$ cat config.mk
export PLATFORM = ihp-sg13g2
export DESIGN_NAME = mul_pp_iter_flat
export DESIGN_NICKNAME = d
export VERILOG_FILES = /design/src/rtl/mul_pp_iter_if.sv /design/src/rtl/mul_pp_iter.sv /design/src/flat_wrapper.sv
export SDC_FILE = /design/constraint.sdc
export NUM_CORES = 1
export LEC_CHECK = 0
export ABC_AREA = 1
export BUFFER_PORTS_ARGS = -buffer_cell sg13g2_buf_2
export CORE_AREA = 35 35 305 308
export CTS_CLUSTER_SIZE = 8
export DETAILED_ROUTE_END_ITERATION = 8
export DIE_AREA = 0 0 340 343
export PLACE_DENSITY = 0.74
export SYNTH_ARGS = -nofsm -noshare
export SYNTH_HDL_FRONTEND = slang
export SYNTH_SLANG_ARGS = --single-unit
$ cat constraint.sdc
create_clock -name clk -period 4.9 [get_ports clk]
set_clock_uncertainty 0.2 [all_clocks]
set_input_delay 0 -clock clk [delete_from_list [all_inputs] [get_ports clk]]
set_output_delay 0 -clock clk [all_outputs]
set_load 0.01 [all_outputs]
$ cat src/rtl/mul_pp_iter_if.sv
//------------------------------------------------------------------------------
// mul_pp_iter_if
// Request/result bundle between the issue logic, the iterative partial-product
// stage and the multiplier finish stage.
// Revision: 1.0
//------------------------------------------------------------------------------
`default_nettype none

interface mul_pp_iter_if;
  logic        start;
  logic [2:0]  funct3;
  logic [31:0] rs1;
  logic [31:0] rs2;
  logic        flush;
  logic        busy;
  logic        en;
  logic        sign;
  logic        upper;
  logic [9:0]  rs1_u_end;
  logic [9:0]  rs2_u_end;
  logic [63:0] sum;

  modport master (
    output start, funct3, rs1, rs2, flush,
    input  busy, en, sign, upper, rs1_u_end, rs2_u_end, sum
  );

  modport slave (
    input  start, funct3, rs1, rs2, flush,
    output busy, en, sign, upper, rs1_u_end, rs2_u_end, sum
  );
endinterface

`default_nettype wire

$ cat src/rtl/mul_pp_iter.sv
//------------------------------------------------------------------------------
// mul_pp_iter
// Iterative partial-product stage of the M-extension multiplier. Accumulates
// every partial product except rs1_mag[9:0] x rs2_mag[31:22], which is left to
// the finish stage together with the sign fix-up and word select.
// Optional feature macro: MUL_ZERO_SKIP_EN (zero operand goes straight to DONE).
// Revision: 1.0
//------------------------------------------------------------------------------
`default_nettype none

module mul_pp_iter #(
  parameter int BITS_PER_CYCLE = 2
) (
  input  logic          clk,
  input  logic          rst_n,
  mul_pp_iter_if.slave  pp_if
);

  generate
    if (BITS_PER_CYCLE != 1 && BITS_PER_CYCLE != 2) begin : g_bpc_illegal
      $error("mul_pp_iter: BITS_PER_CYCLE must be 1 or 2");
    end
  endgenerate

  localparam logic [1:0] c_st_idle = 2'd0;
  localparam logic [1:0] c_st_ph_a = 2'd1;
  localparam logic [1:0] c_st_ph_b = 2'd2;
  localparam logic [1:0] c_st_done = 2'd3;

  localparam logic [4:0] c_a_last = 5'(22 / BITS_PER_CYCLE - 1);
  localparam logic [4:0] c_b_last = 5'(10 / BITS_PER_CYCLE - 1);

  logic [1:0]  r_state;
  logic [4:0]  r_cnt;
  logic [63:0] r_acc;
  logic [63:0] r_mcand;
  logic [31:0] r_mplier;
  logic [21:0] r_rs1_hi;
  logic [9:0]  r_rs1_tail;
  logic [9:0]  r_rs2_tail;
  logic        r_sign_int;
  logic        r_upper_int;

  logic [63:0] r_sum;
  logic [9:0]  r_rs1_u_end;
  logic [9:0]  r_rs2_u_end;
  logic        r_sign;
  logic        r_upper;

  logic        w_rs1_signed;
  logic        w_rs2_signed;
  logic        w_rs1_neg;
  logic        w_rs2_neg;
  logic [31:0] w_rs1_mag;
  logic [31:0] w_rs2_mag;
  logic        w_zero;
  logic        w_sign;
  logic        w_upper;
  logic [63:0] w_addend;
  logic [63:0] w_acc_next;

  always_comb begin
    w_rs1_signed = (pp_if.funct3 == 3'b001) || (pp_if.funct3 == 3'b010);
    w_rs2_signed = (pp_if.funct3 == 3'b001);
    w_rs1_neg    = w_rs1_signed && pp_if.rs1[31];
    w_rs2_neg    = w_rs2_signed && pp_if.rs2[31];
    w_rs1_mag    = w_rs1_neg ? (~pp_if.rs1 + 32'd1) : pp_if.rs1;
    w_rs2_mag    = w_rs2_neg ? (~pp_if.rs2 + 32'd1) : pp_if.rs2;
    w_zero       = (w_rs1_mag == 32'd0) || (w_rs2_mag == 32'd0);
    // A zero product is reported as +0 with empty tails on every build.
    w_sign       = (w_rs1_neg ^ w_rs2_neg) && !w_zero;
    w_upper      = (pp_if.funct3 != 3'b000);
  end

  // r_mcand is pre-shifted to the weight of r_mplier[0]; add the next bits.
  always_comb begin
    w_addend = '0;
    for (int i = 0; i < BITS_PER_CYCLE; i++) begin
      if (r_mplier[i]) begin
        w_addend = w_addend + (r_mcand << i);
      end
    end
    w_acc_next = r_acc + w_addend;
  end

  always_ff @(posedge clk) begin
    if (!rst_n) begin
      r_state     <= c_st_idle;
      r_cnt       <= '0;
      r_acc       <= '0;
      r_mcand     <= '0;
      r_mplier    <= '0;
      r_rs1_hi    <= '0;
      r_rs1_tail  <= '0;
      r_rs2_tail  <= '0;
      r_sign_int  <= 1'b0;
      r_upper_int <= 1'b0;
      r_sum       <= '0;
      r_rs1_u_end <= '0;
      r_rs2_u_end <= '0;
      r_sign      <= 1'b0;
      r_upper     <= 1'b0;
    end else begin
      case (r_state)
        c_st_idle: begin
          if (pp_if.start && !pp_if.flush) begin
            r_cnt       <= '0;
            r_acc       <= '0;
            r_mcand     <= {32'd0, w_zero ? 32'd0 : w_rs1_mag};
            r_mplier    <= w_zero ? 32'd0 : w_rs2_mag;
            r_rs1_hi    <= w_zero ? 22'd0 : w_rs1_mag[31:10];
            r_rs1_tail  <= w_zero ? 10'd0 : w_rs1_mag[9:0];
            r_rs2_tail  <= w_zero ? 10'd0 : w_rs2_mag[31:22];
            r_sign_int  <= w_sign;
            r_upper_int <= w_upper;
`ifdef MUL_ZERO_SKIP_EN
            if (w_zero) begin
              r_state     <= c_st_done;
              r_sum       <= '0;
              r_rs1_u_end <= '0;
              r_rs2_u_end <= '0;
              r_sign      <= 1'b0;
              r_upper     <= w_upper;
            end else begin
              r_state <= c_st_ph_a;
            end
`else
            r_state <= c_st_ph_a;
`endif
          end
        end

        c_st_ph_a: begin
          if (pp_if.flush) begin
            r_state <= c_st_idle;
          end else begin
            r_acc    <= w_acc_next;
            r_mcand  <= r_mcand << BITS_PER_CYCLE;
            r_mplier <= r_mplier >> BITS_PER_CYCLE;
            if (r_cnt == c_a_last) begin
              // r_mplier[0] now holds rs2 bit 22, whose weight is 2^32 for rs1[31:10].
              r_cnt   <= '0;
              r_mcand <= {10'd0, r_rs1_hi, 32'd0};
              r_state <= c_st_ph_b;
            end else begin
              r_cnt <= r_cnt + 5'd1;
            end
          end
        end

        c_st_ph_b: begin
          if (pp_if.flush) begin
            r_state <= c_st_idle;
          end else begin
            r_acc    <= w_acc_next;
            r_mcand  <= r_mcand << BITS_PER_CYCLE;
            r_mplier <= r_mplier >> BITS_PER_CYCLE;
            if (r_cnt == c_b_last) begin
              r_cnt       <= '0;
              r_state     <= c_st_done;
              r_sum       <= w_acc_next;
              r_rs1_u_end <= r_rs1_tail;
              r_rs2_u_end <= r_rs2_tail;
              r_sign      <= r_sign_int;
              r_upper     <= r_upper_int;
            end else begin
              r_cnt <= r_cnt + 5'd1;
            end
          end
        end

        c_st_done: begin
          r_state <= c_st_idle;
        end

        default: begin
          r_state <= c_st_idle;
        end
      endcase
    end
  end

  assign pp_if.busy      = (r_state != c_st_idle);
  assign pp_if.en        = (r_state == c_st_done);
  assign pp_if.sign      = r_sign;
  assign pp_if.upper     = r_upper;
  assign pp_if.rs1_u_end = r_rs1_u_end;
  assign pp_if.rs2_u_end = r_rs2_u_end;
  assign pp_if.sum       = r_sum;

endmodule

`default_nettype wire

$ cat src/flat_wrapper.sv
// flat-port wrapper written by rule: the top's interface ports become plain ports
module mul_pp_iter_flat 
#(
  parameter int BITS_PER_CYCLE = 2
)
  (clk, rst_n, pp_if_start, pp_if_funct3, pp_if_rs1, pp_if_rs2, pp_if_flush, pp_if_busy, pp_if_en, pp_if_sign, pp_if_upper, pp_if_rs1_u_end, pp_if_rs2_u_end, pp_if_sum);
  mul_pp_iter_if pp_if_i ();
  input  logic clk;
  input  logic rst_n;
  input wire logic [$bits(pp_if_i.start)-1:0] pp_if_start;
  input wire logic [$bits(pp_if_i.funct3)-1:0] pp_if_funct3;
  input wire logic [$bits(pp_if_i.rs1)-1:0] pp_if_rs1;
  input wire logic [$bits(pp_if_i.rs2)-1:0] pp_if_rs2;
  input wire logic [$bits(pp_if_i.flush)-1:0] pp_if_flush;
  output wire logic [$bits(pp_if_i.busy)-1:0] pp_if_busy;
  output wire logic [$bits(pp_if_i.en)-1:0] pp_if_en;
  output wire logic [$bits(pp_if_i.sign)-1:0] pp_if_sign;
  output wire logic [$bits(pp_if_i.upper)-1:0] pp_if_upper;
  output wire logic [$bits(pp_if_i.rs1_u_end)-1:0] pp_if_rs1_u_end;
  output wire logic [$bits(pp_if_i.rs2_u_end)-1:0] pp_if_rs2_u_end;
  output wire logic [$bits(pp_if_i.sum)-1:0] pp_if_sum;
  assign pp_if_i.start = pp_if_start;
  assign pp_if_i.funct3 = pp_if_funct3;
  assign pp_if_i.rs1 = pp_if_rs1;
  assign pp_if_i.rs2 = pp_if_rs2;
  assign pp_if_i.flush = pp_if_flush;
  assign pp_if_busy = pp_if_i.busy;
  assign pp_if_en = pp_if_i.en;
  assign pp_if_sign = pp_if_i.sign;
  assign pp_if_upper = pp_if_i.upper;
  assign pp_if_rs1_u_end = pp_if_i.rs1_u_end;
  assign pp_if_rs2_u_end = pp_if_i.rs2_u_end;
  assign pp_if_sum = pp_if_i.sum;
  mul_pp_iter #(.BITS_PER_CYCLE(BITS_PER_CYCLE)) u_core (.clk(clk), .rst_n(rst_n), .pp_if(pp_if_i));
endmodule
==> impl_metrics.tcl, run 1 <==
set metrics [dict create \
    status "finished, final reports clean" \
    worstHoldStart "u_core.pp_if.rs2_u_end[6]$_SDFFE_PN0P_" \
    cts_root_buf "buf_8" \
    yosys.area_share.xor_xnor 0.0726 \
    ff2ff_setup_slack_ns 0.34 \
    power.total_mw 6.23 \
    crit_family "simple AND/OR/NAND/NOR gates" \
    cp_max_fo 8 \
    clock_latency_ns 0.32 \
    core-area_um2 72400 \
    avgRoutedWirePerCell_um 22.9 \
    ioPinCount 159 \
    drv_fanout 0 \
    cts_tree "done" \
    netlist_instances 2928 \
    ys_seq_elements 297 \
    nets 3626 \
    min_path_cells 2 \
    overflow 0 \
    timing.rr.end "u_core.r_acc[63]$_SDFFE_PN0P_" \
    hpwl_um 64500 \
    path_clk_slew_ns 0.03 \
    htree_levels 3 \
    antenna_cells 0 \
    setup_slack_ns 0.327 \
    critPathMaxStageDelay_ns 0.38 \
    dr.pass1.iters 4 \
    cpMaxStageDelayCell "dlygate4sd3_1" \
    initial_core_util 0.547 \
    clk_path_buf_depth 3 \
    synth_top_area_frac 0.368 \
    synth_warnings 1 \
    syn-cell-area_um2 39600 \
    die_h_um 343 \
    place_congestion 0.530 \
    maxSlewViolCount 0 \
    drc 0 \
    worst-path-buf-inv 10 \
    min_period_over_period 0.933 \
    port_buffers 158 \
    worstMarginPinSlew_ns 0.350 \
    area_growth_pct 15.4 \
    fillers 3822 \
    final_layout_size_suffix_gt1_frac 0.141 \
    dp_slack_ns 0.181 \
    reg2reg_depth 64 \
    dieArea_um2 117000 \
    cp.required_ns 4.89 \
    drtIter0Drc 1298 \
    r2r_start "u_core.r_mcand[3]$_SDFFE_PN0P_" \
    num_vias 20400 \
    setup_viol 0 \
    clock_sinks 297 \
    critPathKind "in -> reg" \
    routed-wl-metal4_um 3840 \
    synth.area.mux_share 0 \
    powerDensity_nw_per_um2 136 \
    synth_comb_area_leader "simple AND/OR/NAND/NOR gates" \
    worstPathArrival_ns 4.56 \
    max-vdd-ir-drop_v 0.00568 \
    grt_pass1_vias 19900 \
    synth_area_leaders "dfrbpq_1 (37%), nand2_1 (7.8%), a21oi_1 (7.6%)" \
    critPathLaunchType "primary input" \
    synth_compound_area_frac 0.171 \
    min_period_ns 4.57 \
    ant_nets 0 \
    grtUsageTotal 0.0884 \
    routed_wl_um 81500 \
    wl_metal3_um 33100 \
    rsz0062_at_grt "yes" \
    clock.fmax_mhz 219 \
    vias_per_cell 5.73 \
    metal2Wirelength_um 44600 \
    grt_pass1_wl_um 128000 \
    synth-simple-area-share 0.263 \
    avgSynthCellArea_um2 13.5 \
    hold_viol 0 \
    cap_viol_max_count 0 \
    yosysSeqAreaShare 0.368 \
    taps 0 \
    die-width_um 340 \
    min_path_type "reg -> reg" \
    hold_end "u_core.pp_if.rs2_u_end[6]$_SDFFE_PN0P_" \
    numCtsBuffers 47 \
    yosys.cell_types.count 38 \
    slew_headroom 0.861 \
    end_kind "flip-flop" \
    grt_max_degree 9 \
    antenna_found_initial 0 \
    leakage_nw 1920 \
    synth_top_cell_by_area "dfrbpq_1" \
    rows 71 \
]
==> power breakdown <==
| group | internal (mW) | switching [mW] |
|---|---|---|
| Combinational | 0.256 | 0.416 |
| Sequential | 3.41 | 0.0632 |
| Clock | 1.35 | 0.737 |
| Total | 5.01 | 1.22 |
==> worst max path at each step <==
| stage | startpoint | endpoint | slack, ns | depth (start not counted) |
|---|---|---|---|---|
| after floorplan | u_core.r_mplier[0]$_SDFFE_PN0P_ | u_core.r_acc[63]$_SDFFE_PN0P_ | 0.83 | 65 |
| after global placement | u_core.r_mplier[0]$_SDFFE_PN0P_ | u_core.r_acc[63]$_SDFFE_PN0P_ | 0.36 | 60 |
| after detailed placement | u_core.r_mplier[0]$_SDFFE_PN0P_ | u_core.r_acc[63]$_SDFFE_PN0P_ | 0.18 | 59 |
| after CTS | u_core.r_mplier[0]$_SDFFE_PN0P_ | u_core.r_acc[63]$_SDFFE_PN0P_ | 0.17 | 59 |
| after global routing | u_core.r_mplier[0]$_SDFFE_PN0P_ | u_core.r_acc[63]$_SDFFE_PN0P_ | -0.04 | 65 |
| final | pp_if_rs2[0] | u_core.r_mplier[6]$_SDFFE_PN0P_ | 0.33 | 39 |
==> stage by stage <==
stage | hold WS (ns) | setup TNS [ns] | std cells | cell area, um^2 | utilization
4_1_cts | 0.0406 | 0 | 3538 | 45400 | 0.628
6_report | 0.0921 | 0 | 3557 | 45700 | 0.631
5_1_grt | 0.107 | -0.102 | 3557 | 45700 | 0.631
2_1_floorplan | -0.0860 | 0 | 3224 | 41700 | -
3_5_place_dp | 0.0482 | 0 | 3362 | 41300 | 0.571
3_3_place_gp | 0.0485 | 0 | 3362 | 41300 | 0.571
==> sequential cells by signal (all words and copies together) (netlist names), 2 cells and up <==
signal                  count
u_core.r_rs1_tail          10
u_core.r_acc               64
u_core.r_state              2
u_core.r_mplier            32
u_core.r_rs1_hi            22
u_core.pp_if.rs1_u_end     10
u_core.r_cnt                5
u_core.r_mcand             64
u_core.pp_if.rs2_u_end     10
u_core.pp_if.sum           64
u_core.r_rs2_tail          10
==> cells in the mapped netlist <==
master / count
and3_1: 3
nor3_2: 3
nand3b_1: 22
nor4_1: 3
nand2_1: 426
nand2b_1: 62
a22oi_1: 35
or2_1: 14
inv_2: 14
dfrbpq_1: 297
nand4_1: 21
xnor2_1: 153
inv_1: 290
nor2b_2: 1
nor3_1: 30
dlygate4sd2_1: 1
a21oi_1: 331
nand2b_2: 7
nand3_1: 113
a21oi_2: 15
inv_4: 7
and2_1: 19
or2_2: 9
buf_1: 114
nor2_2: 19
buf_4: 13
buf_16: 18
tiehi: 1
buf_2: 5
a21o_1: 17
o21ai_1: 268
or3_1: 3
nor2b_1: 30
nor2_1: 233
nand2_2: 195
buf_8: 55
xor2_1: 45
a221oi_1: 36
==> kinds of logic (layout without fill, tap and decap cells) <==
| group | Yosys count | count (layout) |
|---|---|---|
| flip-flops | 297 | 297 |
| AO/OA/AOI/OAI | 702 | 702 |
| XOR/XNOR | 198 | 198 |
| buffers and inverters | 517 | 850 |
| other | 1 | 297 |
| AND/OR/NAND/NOR | 1213 | 1213 |
==> what timing repair did <==
| action | in CTS | in global routing |
|---|---|---|
| hold endpoints to repair | 128 | 0 |
| setup buffers | 0 | 19 |
| gates resized for setup | 0 | 28 |
| endpoints found under the setup margin | 0 | 58 |
| hold buffers | 125 | 0 |
==> routing by layer <==
layer / GRT usage / part of all wire / vias up
Metal1: - / - / 10700
Metal5: 0 / 0 / -
Metal4: 0.00306 / 0.047 / 0
Metal2: 0.230 / 0.55 / 9151
Metal3: 0.131 / 0.41 / 579
==> cells in the final DEF (no fill, tap or decap), types with 125 or more instances in the layout <==
cell type | Yosys | final
inv_1 | 290 | 291
buf_1 | 114 | 198
dfrbpq_1 | 297 | 292
nor2_1 | 233 | 231
nand2_2 | 195 | 203
xnor2_1 | 153 | 153
dlygate4sd3_1 | 0 | 125
nand2_1 | 426 | 418
a21oi_1 | 331 | 331
buf_2 | 5 | 162
tiehi | 1 | 297
o21ai_1 | 268 | 268
==> worst reg2reg max path: cells and delay by family, from the launching register on <==
kind | cells | stage delay (ns)
and+or+nand+nor | 59 | 3.43
xor gates and xnor gates | 2 | 0.27
AOI/OAI and AO/OA | 2 | 0.25
buffers and inverters | 1 | 0.09
DFF | 1 | 0.21
==> area by class of cell <==
| type | count | area [um^2] | area share |
|---|---|---|---|
| Multi-Input combinational cell | 2113 | 20100 | 0.441 |
| Sequential cell | 297 | 14600 | 0.319 |
| Timing Repair Buffer | 488 | 5000 | 0.109 |
| Tie cell | 297 | 2160 | 0.0472 |
| Clock buffer | 50 | 2070 | 0.0454 |
| Inverter | 311 | 1760 | 0.0385 |
| Clock inverter | 1 | 5.44 | 0.000119 |
Note: power is estimated with default switching activity, not from simulation.
==> run 2: changes to the inputs <==
- PLACE_DENSITY: 0.74 -> 0.83
==> impl_metrics.tcl, run 2 (synthesized netlist as in run 1, its figures left out) <==
set metrics [dict create \
    cts_tree "done" \
    nets 3625 \
    grtUsageTotal 0.0867 \
    antenna_cells 0 \
    place_congestion 0.523 \
    fillers 3808 \
    path_clk_slew_ns 0.02 \
    ioPinCount 159 \
    drtIter0Drc 1121 \
    internal_power_mw 5.01 \
    drc 0 \
    num_vias 20100 \
    min_path_type "reg -> reg" \
    powerDensity_nw_per_um2 136 \
    setup_viol 0 \
    area_growth_pct 15.5 \
    setup_slack_ns 0.305 \
    clk_path_buf_depth 3 \
    min_period_over_period 0.938 \
    hold_end "u_core.pp_if.rs2_u_end[3]$_SDFFE_PN0P_" \
    clock_latency_ns 0.33 \
    p_sw_mw 1.22 \
    cts_root_buf "buf_8" \
    reg2reg_depth 63 \
    numCtsBuffers 47 \
    cp.required_ns 4.89 \
    die-width_um 340 \
    power.total_mw 6.23 \
    cpMostUsedCell "inv_1" \
    maxSlewViolCount 0 \
    ant_nets 0 \
    min_path_cells 2 \
    cap_viol_max_count 0 \
    clock_sinks 297 \
    critPathMaxStageDelay_ns 0.41 \
    dieArea_um2 117000 \
    leakage_nw 1930 \
    final_cell_mix "nand2_1 (423), a21oi_1 (330), tiehi (297)" \
    grt_pass1_wl_um 125000 \
    hold_viol 0 \
    p_seq_frac 0.557 \
    pwr-share-clk 0.335 \
    clock.fmax_mhz 218 \
    rows 71 \
    placed_area_um2 41300 \
    critPathLaunchType "primary input" \
    grt_pass1_vias 19900 \
    port_buffers 158 \
    r2r_start "u_core.r_mplier[0]$_SDFFE_PN0P_" \
    switching_share 0.195 \
    hpwl_um 61000 \
    worstMarginPinSlew_ns 0.520 \
    max-vdd-ir-drop_v 0.00340 \
    p_comb_frac 0.108 \
    dp_slack_ns 0.257 \
    drv_fanout 0 \
    cpMaxStageDelayCell "dlygate4sd3_1" \
    core-area_um2 72400 \
    layout_commonest_cell "nand2_1" \
    htree_levels 3 \
    timing.rr.end "u_core.r_acc[62]$_SDFFE_PN0P_" \
    cp_max_fo 7 \
    grt_max_degree 9 \
    worstHoldStart "u_core.pp_if.rs2_u_end[3]$_SDFFE_PN0P_" \
    slew_headroom 0.793 \
    antenna_found_initial 0 \
    taps 0 \
    fin_area_um2 45700 \
    end_kind "flip-flop" \
    avgRoutedWirePerCell_um 22.3 \
    critPathKind "in -> reg" \
    fin_util 0.631 \
    die_h_um 343 \
    dr.pass1.iters 5 \
    routed_wl_um 79200 \
    worstPathArrival_ns 4.59 \
    status "finished, final reports clean" \
    final_layout_size_suffix_gt1_frac 0.139 \
    ff2ff_setup_slack_ns 0.44 \
    tns_ns 0 \
    vias_per_cell 5.64 \
    overflow 0 \
    initial_core_util 0.547 \
    min_period_ns 4.59 \
]
==> run 2: power groups by stage <==
stage | registers [mW] | clock network (mW) | logic, mW
after global routing | 3.48 | 2.19 | 0.750
after CTS | 3.47 | 2.10 | 0.657
after floorplan | 3.45 | 0 | 0.568
after detailed placement | 3.49 | 0 | 0.580
after global placement | 3.49 | 0 | 0.570
final | 3.47 | 2.09 | 0.675
==> run 2: critical path: cells and delay by family <==
family,cells,cell delay [ns]
AOI/OAI and AO/OA,1,0.06
and+or+nand+nor,25,2.74
buffers and inverters,14,1.76
==> run 2: metal layers <==
metal	share of wire	routed length, um	track usage	vias up
Metal5	0.00069	55	0	-
Metal4	0.048	3780	0.00331	8
Metal3	0.41	32600	0.132	577
Metal2	0.54	42700	0.221	8824
Metal1	-	-	-	10600
==> run 2: worst max path at each step <==
stage,cells after the start,start,end,slack (ns)
6_report,40,pp_if_rs1[0],u_core.r_rs1_hi[14]$_SDFFE_PN0P_,0.31
5_1_grt,61,u_core.r_mplier[0]$_SDFFE_PN0P_,u_core.r_acc[62]$_SDFFE_PN0P_,-0.02
4_1_cts,59,u_core.r_mplier[0]$_SDFFE_PN0P_,u_core.r_acc[62]$_SDFFE_PN0P_,0.24
3_5_place_dp,59,u_core.r_mplier[0]$_SDFFE_PN0P_,u_core.r_acc[62]$_SDFFE_PN0P_,0.26
3_3_place_gp,59,u_core.r_mplier[0]$_SDFFE_PN0P_,u_core.r_acc[62]$_SDFFE_PN0P_,0.40
2_1_floorplan,65,u_core.r_mplier[0]$_SDFFE_PN0P_,u_core.r_acc[63]$_SDFFE_PN0P_,0.83
==> run 2: cell type report <==
cell class,count,area (um^2),share of cell area
tie,297,2160,0.0472
clock inverter,1,5.44,0.000119
clock buffer,50,2070,0.0453
timing repair buffer,487,5050,0.111
inverter,311,1760,0.0384
sequential,297,14600,0.318
multi-input combinational,2113,20100,0.440
==> run 2: per-stage QoR <==
step / hold slack, ns / cells
after detailed placement: 0.0382 / 3364
after global routing: 0.103 / 3556
final: 0.0859 / 3556
after floorplan: -0.0860 / 3224
after CTS: 0.0727 / 3548
after global placement: 0.0303 / 3364
==> run 2: timing repair <==
action                                 CTS  global route
endpoints found under the hold margin  147             0
setup endpoints to repair                0            32
resized for setup                        0            16
hold buffers                           133             0
setup buffers                            0             8
==> run 3: changes to the inputs <==
- clock period: 4.9 -> 5.93 ns (I/O delays scaled with it)
==> impl_metrics.tcl, run 3 (synthesized netlist as in run 1, its figures left out) <==
set metrics [dict create \
    ff2ff_setup_slack_ns 1.06 \
    antenna_found_initial 0 \
    clock.fmax_mhz 199 \
    grt_pass1_vias 19800 \
    crit_cells 40 \
    antenna_cells 0 \
    fillers 3782 \
    end_kind "flip-flop" \
    dieArea_um2 117000 \
    dp_cells 3363 \
    place_congestion 0.519 \
    critPathLaunchType "primary input" \
    layout_commonest_cell "nand2_1" \
    cp-startpoint "pp_if_rs1[2]" \
    timing.rr.end "u_core.r_acc[63]$_SDFFE_PN0P_" \
    maxSlewViolCount 0 \
    clock_latency_ns 0.32 \
    grt_pass1_wl_um 125000 \
    min_period_over_period 0.847 \
    dp_slack_ns 1.18 \
    num_vias 20100 \
    hpwl_um 61200 \
    rows 71 \
    port_buffers 158 \
    cts_root_buf "buf_8" \
    cp.required_ns 5.93 \
    cts-resized-gates 0 \
    die_h_um 343 \
    cpMaxStageDelayCell "dlygate4sd3_1" \
    cp_max_fo 8 \
    ioPinCount 159 \
    drtIter0Drc 1084 \
    power.total_mw 5.13 \
    drv_fanout 0 \
    routed-wl-metal4_um 4250 \
    grtUsageTotal 0.0868 \
    status "finished, final reports clean" \
    setup_slack_ns 0.909 \
    worstHoldStart "u_core.pp_if.rs2_u_end[2]$_SDFFE_PN0P_" \
    core-area_um2 72400 \
    initial_core_util 0.547 \
    fin_util 0.629 \
    final_layout_size_suffix_gt1_frac 0.135 \
    clock_sinks 297 \
    max-vdd-ir-drop_v 0.00782 \
    p_seq_frac 0.558 \
    p_sw_mw 0.997 \
    slew_headroom 0.822 \
    pwr-share-clk 0.335 \
    powerDensity_nw_per_um2 113 \
    hold_viol 0 \
    overflow 0 \
    endpoint "u_core.r_rs1_hi[16]$_SDFFE_PN0P_" \
    min_path_type "reg -> reg" \
    die-width_um 340 \
    min_period_ns 5.02 \
    internal_power_mw 4.14 \
    dr.pass1.iters 5 \
    numCtsBuffers 47 \
    vias_per_cell 5.66 \
    switching_share 0.194 \
    crit_family "simple AND/OR/NAND/NOR gates" \
    p_comb_frac 0.107 \
    area_growth_pct 15.0 \
    routed_wl_um 79900 \
    cpMostUsedCell "inv_1" \
    r2r_start "u_core.r_mplier[0]$_SDFFE_PN0P_" \
    avgRoutedWirePerCell_um 22.6 \
    ant_nets 0 \
    metal2Wirelength_um 43100 \
    critPathKind "in -> reg" \
    critPathMaxStageDelay_ns 0.44 \
    maxUsedRoutingLayer "Metal5" \
    setup_viol 0 \
    taps 0 \
    worstPathArrival_ns 5.02 \
    worstMarginPinSlew_ns 0.448 \
    cap_viol_max_count 0 \
    clk_path_buf_depth 3 \
    reg2reg_depth 63 \
    cts_tree "done" \
    nets 3612 \
    final_cell_mix "nand2_1 (426), a21oi_1 (331), dfrbpq_1 (297), tiehi (297), inv_1 (291)" \
    tns_ns 0 \
    rsz0062_at_grt "no" \
    grt_max_degree 9 \
    wl_metal3_um 32500 \
    leakage_nw 1940 \
    instances_no_fill 3543 \
    drc 0 \
    path_clk_slew_ns 0.03 \
    worst-path-buf-inv 14 \
    htree_levels 3 \
]
## run 3: worst min path at each step
| stage | end | cells after the start | slack, ns |
|---|---|---|---|
| 6_report | u_core.pp_if.rs2_u_end[2]$_SDFFE_PN0P_ | 2 | 0.09 |
| 5_1_grt | u_core.r_upper_int$_SDFFE_PN0P_ | 4 | 0.07 |
| 4_1_cts | u_core.r_upper_int$_SDFFE_PN0P_ | 4 | 0.07 |
| 3_5_place_dp | u_core.r_mplier[31]$_SDFFE_PN0P_ | 3 | 0.03 |
| 3_3_place_gp | u_core.r_mplier[31]$_SDFFE_PN0P_ | 3 | 0.03 |
| 2_1_floorplan | u_core.r_mplier[0]$_SDFFE_PN0P_ | 2 | -0.09 |
## run 3: final cells by class
type,instances,area [um^2],area share
multi-input combinational,2113,20100,0.441
sequential,297,14500,0.320
timing repair buffer,474,4900,0.108
tie,297,2160,0.0474
clock buffer,50,2070,0.0455
inverter,311,1760,0.0386
clock inverter,1,5.44,0.000120
## run 3: through the flow
stage / area, um^2 / hold slack, ns
6_report: 45500 / 0.0887
2_1_floorplan: 41700 / -0.0860
3_5_place_dp: 41300 / 0.0325
3_3_place_gp: 41300 / 0.0279
5_1_grt: 45500 / 0.0724
4_1_cts: 45500 / 0.0693
## run 3: worst min-delay path, stage by stage, from the launching register on
cell and delay [ns]:
dfrbpq_1 0.17, inv_1 0.03, a21oi_1 0.05
## run 3: power by group through the flow
stage / Sequential [mW] / Combinational (mW) / Clock, mW
after detailed placement: 2.89 / 0.478 / 0
after floorplan: 2.85 / 0.470 / 0
after global placement: 2.89 / 0.469 / 0
after global routing: 2.87 / 0.610 / 1.80
final: 2.87 / 0.549 / 1.72
after CTS: 2.87 / 0.536 / 1.73
## run 3: timing repair
item | in CTS | in global routing
hold buffers | 129 | 0
setup buffers | 0 | 0
endpoints found under the hold margin | 122 | 0
## run 3: layer usage
| metal | global-route usage | up-vias |
|---|---|---|
| Metal3 | 0.130 | 590 |
| Metal1 | - | 10600 |
| Metal4 | 0.00676 | 9 |
| Metal2 | 0.220 | 8836 |
| Metal5 | 0 | - |
